$ cat src/rtl/mem_arbiter.sv
// Two-master arbiter/sequencer for the unified Memory port: serialises CPU and DMA accesses,
// blocks illegal ones without a bus cycle, captures read data and returns a one-cycle ack.
module mem_arbiter #(
  parameter bit          FIXED_PRIO = 1'b0,
  parameter logic [31:0] DISP_LIMIT = 32'd9600,
  parameter logic [31:0] RAM_BASE   = 32'd140672,
  parameter logic [31:0] KEY_ADDR   = 32'd206204
) (
  input  logic        clock,
  input  logic        reset,
  input  logic        m0_req,
  input  logic        m0_isWrite,
  input  logic        m0_byteWrite,
  input  logic        m0_byteRead,
  input  logic [31:0] m0_address,
  input  logic [31:0] m0_writeData,
  output logic        m0_ack,
  output logic        m0_err,
  output logic [31:0] m0_readData,
  input  logic        m1_req,
  input  logic        m1_isWrite,
  input  logic        m1_byteWrite,
  input  logic        m1_byteRead,
  input  logic [31:0] m1_address,
  input  logic [31:0] m1_writeData,
  output logic        m1_ack,
  output logic        m1_err,
  output logic [31:0] m1_readData,
  output logic        mem_isWrite,
  output logic        mem_byteWrite,
  output logic        mem_byteRead,
  output logic [31:0] mem_address,
  output logic [31:0] mem_writeData,
  input  logic [31:0] mem_RD,
  output logic        busy
);

  typedef enum logic [2:0] {S_IDLE, S_WR, S_RD, S_CAP, S_REJ, S_DONE} state_t;

  state_t      state_q;
  logic        gnt_q;
  logic        last_q;
  logic        gnt_d;
  logic        illegal_d;
  logic        sel_w, sel_bw, sel_br;
  logic [31:0] sel_addr, sel_wd;

  always_comb begin
    gnt_d = 1'b0;
    if (m0_req && m1_req) gnt_d = FIXED_PRIO ? 1'b0 : ~last_q;
    else                  gnt_d = m1_req;
    sel_w    = gnt_d ? m1_isWrite   : m0_isWrite;
    sel_bw   = gnt_d ? m1_byteWrite : m0_byteWrite;
    sel_br   = gnt_d ? m1_byteRead  : m0_byteRead;
    sel_addr = gnt_d ? m1_address   : m0_address;
    sel_wd   = gnt_d ? m1_writeData : m0_writeData;
    // ROM is read-only; the DMA engine must not consume keyboard reads (read side effect)
    illegal_d = (sel_w && (sel_addr >= DISP_LIMIT) && (sel_addr < RAM_BASE)) ||
                (gnt_d && !sel_w && (sel_addr == KEY_ADDR));
  end

  always_ff @(posedge clock) begin
    if (reset) begin
      state_q       <= S_IDLE;
      gnt_q         <= 1'b0;
      last_q        <= 1'b1;
      busy          <= 1'b0;
      mem_isWrite   <= 1'b0;
      mem_byteWrite <= 1'b0;
      mem_byteRead  <= 1'b0;
      mem_address   <= 32'd0;
      mem_writeData <= 32'd0;
      m0_ack        <= 1'b0;
      m0_err        <= 1'b0;
      m0_readData   <= 32'd0;
      m1_ack        <= 1'b0;
      m1_err        <= 1'b0;
      m1_readData   <= 32'd0;
    end else begin
      m0_ack <= 1'b0;
      m0_err <= 1'b0;
      m1_ack <= 1'b0;
      m1_err <= 1'b0;
      case (state_q)
        S_IDLE: begin
          if (m0_req || m1_req) begin
            gnt_q  <= gnt_d;
            last_q <= gnt_d;
            busy   <= 1'b1;
            if (illegal_d) begin
              state_q <= S_REJ;
            end else begin
              mem_isWrite   <= sel_w;
              mem_byteWrite <= sel_bw;
              mem_byteRead  <= sel_br;
              mem_address   <= sel_addr;
              mem_writeData <= sel_wd;
              state_q       <= sel_w ? S_WR : S_RD;
            end
          end
        end
        S_WR: begin
          mem_isWrite <= 1'b0;
          if (gnt_q) m1_ack <= 1'b1;
          else       m0_ack <= 1'b1;
          state_q <= S_DONE;
        end
        S_RD: state_q <= S_CAP;
        S_CAP: begin
          // address stays put here: Memory's byte-lane latch and keyboard path key off it
          if (gnt_q) begin
            m1_readData <= mem_RD;
            m1_ack      <= 1'b1;
          end else begin
            m0_readData <= mem_RD;
            m0_ack      <= 1'b1;
          end
          state_q <= S_DONE;
        end
        S_REJ: begin
          if (gnt_q) begin
            m1_ack <= 1'b1;
            m1_err <= 1'b1;
          end else begin
            m0_ack <= 1'b1;
            m0_err <= 1'b1;
          end
          state_q <= S_DONE;
        end
        S_DONE: begin
          busy    <= 1'b0;
          state_q <= S_IDLE;
        end
        default: state_q <= S_IDLE;
      endcase
    end
  end

endmodule

$ cat config.mk
export PLATFORM = ihp-sg13g2
export DESIGN_NAME = mem_arbiter
export DESIGN_NICKNAME = d
export VERILOG_FILES = /design/src/rtl/mem_arbiter.sv
export SDC_FILE = /design/constraint.sdc
export NUM_CORES = 1
export LEC_CHECK = 0
export BUFFER_PORTS_ARGS = -buffer_cell sg13g2_buf_2
export CAP_MARGIN = 20
export CORE_MARGIN = 24
export CORE_UTILIZATION = 55
export CTS_CLUSTER_DIAMETER = 80
export DETAILED_ROUTE_END_ITERATION = 12
export PLACE_DENSITY_LB_ADDON = 0.12
export RECOVER_POWER = 100
export SKIP_LAST_GASP = 1
export SLEW_MARGIN = 20
export SYNTH_ARGS = -nofsm -noshare
export SYNTH_HDL_FRONTEND = slang
export SYNTH_SLANG_ARGS = --single-unit
export TNS_END_PERCENT = 1
$ cat constraint.sdc
create_clock -name clock -period 4.03 [get_ports clock]
set_input_delay 0.6045 -clock clock [delete_from_list [all_inputs] [get_ports clock]]
set_output_delay 0.6045 -clock clock [all_outputs]
set_load 0.01 [all_outputs]
======== Word-level counts from Yosys, hierarchy flattened ========
Index checks and enable logic that the tools add are counted.
cells by class
  eq/ne operators ......................... 8
  reduce and logical (&&, ||, !) cells .... 20
  bitwise gates (word level) .............. 5
  magnitude comparators ................... 2
  muxes and demuxes ....................... 17
operators with widths
  kind                  number
  $mux 32               2
  $eq 32x18->1 const B  1
  $ge 32x14->1 const B  1
  $lt 32x18->1 const B  1
  $mux 1                9
  $pmux 3 s3            1
  $reduce_and 2->1      4
  $eq 3x2->1 const B    2
  $eq 3x3->1 const B    2
  $mux 3                2
  $reduce_and 3->1      2
  $logic_and 1x1->1     5
  $not 1->1             5
  $ne 2x2->1 const B    2
  $pmux 1 s2            2
  $reduce_bool 2->1     2
  $reduce_or 2->1       2
  $eq 3x1->1 const B    1
  $logic_not 3->1       1
  $reduce_or 3->1       1
  $logic_or 1x1->1      2
  $mux 2                1
  $logic_not 1->1       1
storage, ports and cells
  register bits after elaboration ......... 141
  output and inout bits ................... 136
  input port bits ......................... 170

======== Longest topological paths before layout ========
Gate-level depths: netlist (run 1).
  depth in word-level cells ............... 10
  gate-level depth with buffers ........... 11
  mapped depth without buffers ............ 7

======== Worst setup path before layout (run 1) ========
No wires, ideal clock.
  path kind ............................... input port to flip-flop
  start ................................... input port m1_address[3]
  end ..................................... register mem_address[0]
  data arrival time ....................... 1.745 ns
  setup slack ............................. 2.168 ns
  data required time ...................... 3.913 ns
  stages .................................. 9
  path buffers ............................ 2
  cells stage by stage .................... nand4_1 -> or4_1 -> nor4_2 -> nor3_1 -> mux2_2 -> nor3_2 -> buf_8 -> buf_16 -> a21o_1
between the ends
  word-level cells in the longest chain between the ends .. 7
ends and longest elaborated chain
  item                             RTL line  RTL
  start: declaration               24        input logic [31:0] m1_address,
  $mux 32 (*)                      55        sel_addr = gnt_d ? m1_address : m0_address;
  $ge 32x14->1                     58        illegal_d = (sel_w && (sel_addr >= DISP_LIMIT) && (sel_addr < RAM_BASE)) ||
  $logic_and 1x1->1 (2 in series)  58
  $logic_or 1x1->1 (*)             58
  $not 1->1 (no line) (*)          -
  $reduce_and 3->1 (no line) (*)   -
  end signal: assignment           96        mem_address <= sel_addr;
  end: declaration                 32        output logic [31:0] mem_address,
Mark *: on every way between the ends. The rest lies on a longest branch, timed or not.
A chain may end at the register's enable or synchronous reset.

======== Worst setup path in the final report (run 1) ========
  start ................................... input port m1_address[4]
  end ..................................... register mem_writeData[14]
between the ends
  word-level cells in the longest chain between the ends .. 7
ends and longest elaborated chain
  item                             RTL line  RTL
  $mux 32 (*)                      55
  $ge 32x14->1                     58
  $logic_and 1x1->1 (2 in series)  58
  $logic_or 1x1->1 (*)             58
  $not 1->1 (no line) (*)          -
  $reduce_and 3->1 (no line) (*)   -
  end signal: assignment           97        mem_writeData <= sel_wd;
  end: declaration                 33        output logic [31:0] mem_writeData,
Marks and branches as above.

==> flow_metrics.tcl, run 1 <==
set metrics [dict create \
    drcViolationCount 0 \
    grt_pass1_vias 7551 \
    cts_hold_buf 0 \
    syn-cell-area_um2 13500 \
    grt_setup_unrepaired "false" \
    worst-setup-path-type "primary input to register" \
    placed_area_um2 17000 \
    fin_ws_ns 1.47 \
    ys_seq_area_share_pct 51.3 \
    fin_tns_setup_ns 0 \
    slew_viol_final 0 \
    relSlewSlack_pct 74.0 \
    grt_overflow 0 \
    rows 40 \
    cp_data_arrival_time_ns 2.80 \
    design_area_um2 18300 \
    fmax_mhz 391 \
    grt_max_degree 17 \
    start_util_pct 56.9 \
    die_y_um 205 \
    slowest_stage "nor4_1" \
    cts_tree "done" \
    rr_worst_depth 10 \
    vias 7164 \
    final_common_cell "buf_1" \
    fanout_violations 1 \
    hold_class "register to register" \
    p_per_area_nw_per_um2 230 \
    fin_cells 1308 \
    clockBufferDepth 3 \
    insertion_delay_ns 0.36 \
    fin_crit_ns 2.56 \
    power_frac_seq_pct 49.4 \
    vias_per_cell 5.48 \
    taps 0 \
    final_nets 1467 \
    io_pins 306 \
    pre_cts_slack_ns 1.43 \
    outcome "finished, violations left" \
    layout-drive-gt1-share_pct 16.8 \
    worst_slew_pin_slew_ns 0.652 \
    clk_pin_slew_ns 0.02 \
    p_switching_uw 794 \
    place.gp.congestion 0.609 \
    required_ns 4.27 \
    ys_types 35 \
    yosysTopAreaCellShare_pct 51.3 \
    wl_um 35800 \
    drtIter0Drc 344 \
    wire_per_inst_um 27.3 \
    htree_levels 5 \
    power_switching_share_pct 18.9 \
    crit_fanout 8 \
    critical-path-max-stage-delay_ns 0.43 \
    clkPwrFrac_pct 40.0 \
    p_comb_share_pct 10.6 \
    grt_pass1_wl_um 53500 \
    place.port_buffers 305 \
    area_growth_pct 35.5 \
    cp-start-kind "primary input" \
    p_int_mw 3.41 \
    antenna_found_initial 0 \
    root_buffer "buf_8" \
    diodes 0 \
    synth_area_leaders "dfrbpq_1, nand2_1, a21oi_1, a21o_1, mux2_1" \
    cap_violations 0 \
    vdd_drop_max_v 0.00332 \
    setup_violations 0 \
    cp_common_cell "buf_1" \
    synthCells 792 \
    ant_nets 0 \
    drt-pass1-iter-count 4 \
    synth_top_area_cell "dfrbpq_1" \
    power_mw 4.21 \
    failed_checks "max-fanout violations" \
    fp.coreArea_um2 23700 \
    dpl.hpwl_um 29400 \
    post-cts-setup-buffer-count 0 \
    dieArea_um2 41800 \
    yosysWarnings 1 \
    grt_usage_pct 11.3 \
    ctsResizeCount 0 \
    fin_crit_sh_pct 63.5 \
    finClkSkew_ns 0.00436 \
    min_path_cells 2 \
    syn_area_per_cell_um2 17.0 \
    cts_made_buffers 49 \
    fin_hold_ws_ns 0.294 \
    leakagePower_nw 446 \
    final_cell_mix "buf_1, nand2_1, buf_2, dfrbpq_1, tiehi" \
    die_x_um 205 \
    dp_cells 1246 \
    crit_path_cell_trace "buf_1 -> nand4_1 -> or4_1 -> nor4_1 -> nor3_1 -> mux2_2 -> nor3_1 -> buf_1 -> buf_1 -> buf_1 -> a21o_1" \
    clkSinkCount 141 \
    synth-seq-cells 141 \
    fin_util_pct 77.2 \
    final-hold-violation-count 0 \
    worstSetupEndpointType "register" \
]
[path summary, 6_finish.rpt]
kind                                     start                 to  slack (ns)
worst max-delay path             m1_address[4]  mem_writeData[14]        1.47
worst min register to register  m1_readData[5]     m1_readData[5]        0.29
worst max register to register          last_q  mem_writeData[14]        1.79
worst min-delay path            m1_readData[5]     m1_readData[5]        0.29
[critical path, delay by kind of cell]
family / cells / cell delay (ns)
and+or+nand+nor: 5 / 1.19
buffers and inverters: 4 / 0.69
muxes: 1 / 0.16
AOI/OAI and AO/OA: 1 / 0.15
[per-layer routing]
layer	routed length (µm)	vias to the layer above	GRT usage [%]	part of all wire (%)
Metal2	18100	3264	27.1	51
Metal5	0	-	0	0
Metal3	16600	169	18.7	47
Metal1	-	3731	-	-
Metal4	1040	0	0.232	2.9
[kinds of logic after synthesis]
kind of cell              share of synthesized area [%]
muxes                                              6.22
AOI/OAI and AO/OA                                  17.1
and+or+nand+nor                                    18.3
other                                            0.0539
xor gates and xnor gates                          0.108
buffers and inverters                              7.00
DFF                                                51.3
[power by group through the flow]
stage	Clock (mW)	Combinational, mW	Sequential (mW)
2_1_floorplan	0	0.277	2.10
3_3_place_gp	0	0.455	2.09
3_5_place_dp	0	0.459	2.10
4_1_cts	1.70	0.464	2.08
5_1_grt	1.77	0.491	2.09
6_report	1.68	0.444	2.08
[state kept, by name, indices dropped and copies added (netlist names), 3 cells and up]
register       flops
m1_readData       32
state_q            3
mem_writeData     32
mem_address       32
m0_readData       32
[cell type report]
| cell class | count | area (µm²) |
|---|---|---|
| sequential | 141 | 6910 |
| multi-input combinational | 567 | 5590 |
| fill | 1092 | 5400 |
| timing repair buffer | 387 | 3110 |
| clock buffer | 49 | 1500 |
| tie | 141 | 1020 |
| clock inverter | 13 | 70.8 |
| inverter | 10 | 54.4 |
[Yosys cell counts]
cell,number
nor3_1,10
nor2_2,1
nor2_1,17
nand2b_1,1
nand3_1,46
buf_1,48
nand2_1,180
buf_16,7
nor2b_1,4
dfrbpq_1,141
nor3_2,2
or4_1,1
nor4_1,10
and3_1,2
or2_1,3
mux2_2,2
nor2b_2,1
tiehi,1
o21ai_1,12
nand2_2,2
buf_8,3
a221oi_1,10
a22oi_1,1
buf_4,3
nand4_1,4
xnor2_1,1
buf_2,12
or3_1,4
mux2_1,44
inv_1,10
a21o_1,66
and4_1,3
and2_1,7
nor4_2,1
a21oi_1,132
(Power assumes the default switching activity.)
==> inputs of run 2 (changes only) <==
CORE_UTILIZATION = 51   (was 55)
clock period = 2.65 ns   (was 4.03 ns; I/O delays follow)
==> run 2 against run 1 <==
The flow still finishes with violations (max-fanout violations). Clock power up 54%. Routed wire length decreased by 0.63%. Utilization shrank 6.0 points. Sequential cell count unchanged. Non-clock buffer count grew 7. Hold slack worse by 0.089 ns. Total power increased by 53%. Sequential share of layout area decreased by 0.13 points. Worst setup slack worse by 0.78 ns. Critical path type is now register to register. Largest cell class unchanged. Largest power group unchanged. Highest routed layer unchanged.
==> flow_metrics.tcl, run 2 (same netlist as run 1, synthesis figures left out) <==
set metrics [dict create \
    slew_viol_final 0 \
    fanout_violations 1 \
    power_mw 6.42 \
    timing.rr.end "mem_writeData[6]" \
    grt_usage_pct 10.5 \
    grt_pass1_wl_um 53400 \
    die_y_um 211 \
    relSlewSlack_pct 78.7 \
    place.port_buffers 305 \
    multi_input_area_um2 5590 \
    n_fill_cell 1310 \
    htree_levels 5 \
    hold_class "primary input to register" \
    grt_pass1_vias 7678 \
    worst-setup-path-type "register to register" \
    critical-path-max-stage-delay_ns 0.25 \
    diodes 0 \
    cap_violations 0 \
    slowest_stage "nor3_1" \
    vias_per_cell 5.37 \
    p_per_area_nw_per_um2 350 \
    ff_latch_area_um2 6910 \
    insertion_delay_ns 0.37 \
    vias 7065 \
    wl_um 35500 \
    rrSetupSlack_ns 0.69 \
    dpl.hpwl_um 29300 \
    drcViolationCount 0 \
    fin_util_pct 71.1 \
    dp_cells 1253 \
    leakagePower_nw 561 \
    fin_cells 1315 \
    area_growth_pct 36.0 \
    clk_pin_slew_ns 0.03 \
    setup_violations 0 \
    ant_nets 0 \
    clkSinkCount 141 \
    final_cell_mix "buf_1, nand2_1, buf_2, dfrbpq_1, tiehi" \
    fin_tns_setup_ns 0 \
    r2r-start "last_q" \
    fp.coreArea_um2 25800 \
    rr_worst_depth 9 \
    worstSetupEndpointType "register" \
    min_path_cells 3 \
    post-cts-setup-buffer-count 0 \
    cp-start-kind "register" \
    required_ns 2.90 \
    drtIter0Drc 373 \
    start_util_pct 52.3 \
    ctsResizeCount 0 \
    placed_area_um2 17000 \
    layout-drive-gt1-share_pct 16.9 \
    fmax_mhz 510 \
    io_pins 306 \
    grt_max_degree 17 \
    cts_tree "done" \
    failed_checks "max-fanout violations" \
    grt_setup_unrepaired "false" \
    fin_crit_sh_pct 74.0 \
    crit_path_cell_trace "nand2_1 -> and4_1 -> a22oi_1 -> nor3_1 -> mux2_2 -> nor3_1 -> buf_1 -> buf_1 -> a21o_1" \
    vdd_drop_max_v 0.00966 \
    crit_fanout 8 \
    drt-pass1-iter-count 4 \
    cts_made_buffers 49 \
    wire_per_inst_um 27.0 \
    finClkSkew_ns 0.0127 \
    root_buffer "buf_8" \
    outcome "finished, violations left" \
    worst_slew_pin_slew_ns 0.534 \
    taps 0 \
    final_common_cell "buf_1" \
    cp_data_arrival_time_ns 2.21 \
    rows 42 \
    antenna_found_initial 0 \
    final-hold-violation-count 0 \
    place.gp.congestion 0.598 \
    fin_crit_ns 1.96 \
    cts_hold_buf 0 \
    min_to "m0_readData[23]" \
    design_area_um2 18300 \
    hp-start "mem_RD[23]" \
    clockBufferDepth 3 \
    final_nets 1474 \
    grt_overflow 0 \
    die_x_um 211 \
    dieArea_um2 44300 \
]
## run 2: area by class of cell
type                    instances  area share [%]
multi-input cells             567            30.5
clock inverters                13           0.386
tie cells                     141            5.59
flip-flops and latches        141            37.7
clock buffers                  49            8.21
inverters                      10           0.297
repair buffers                394            17.3
## run 2: metal layers
metal   vias up  GRT usage, %  wire length (µm)
Metal5        -             0                 0
Metal4        0         0.216               882
Metal3      121          17.8             16800
Metal2     3206          24.8             17900
Metal1     3738             -                 -
## run 2: power by group
| part | switching [mW] | internal [mW] |
|---|---|---|
| registers | 0.0581 | 3.10 |
| logic | 0.390 | 0.289 |
| clock network | 0.773 | 1.80 |
## run 2: stage by stage
stage          worst slack (ns)  hold WS, ns
6_report                  0.690        0.205
5_1_grt                   0.439        0.162
4_1_cts                   0.837        0.180
3_5_place_dp              0.453        0.289
3_3_place_gp              0.522        0.285
2_1_floorplan             0.995        0.303
## run 2: critical path: cells and delay by family, from the launching register on
family	cells	cell delay, ns
AO/OA/AOI/OAI	2	0.24
buffers and inverters	2	0.43
flip-flops	1	0.18
multiplexers	1	0.24
AND/OR/NAND/NOR	4	0.75
## run 2: worst max-delay path by stage
stage,depth (start not counted),from,to,slack (ns)
5_1_grt,9,last_q,mem_writeData[14],0.44
6_report,9,last_q,mem_writeData[6],0.69
3_3_place_gp,10,m1_req,mem_writeData[5],0.52
3_5_place_dp,10,m1_req,mem_writeData[20],0.45
2_1_floorplan,9,m1_address[3],mem_address[0],0.99
4_1_cts,10,last_q,mem_writeData[14],0.84
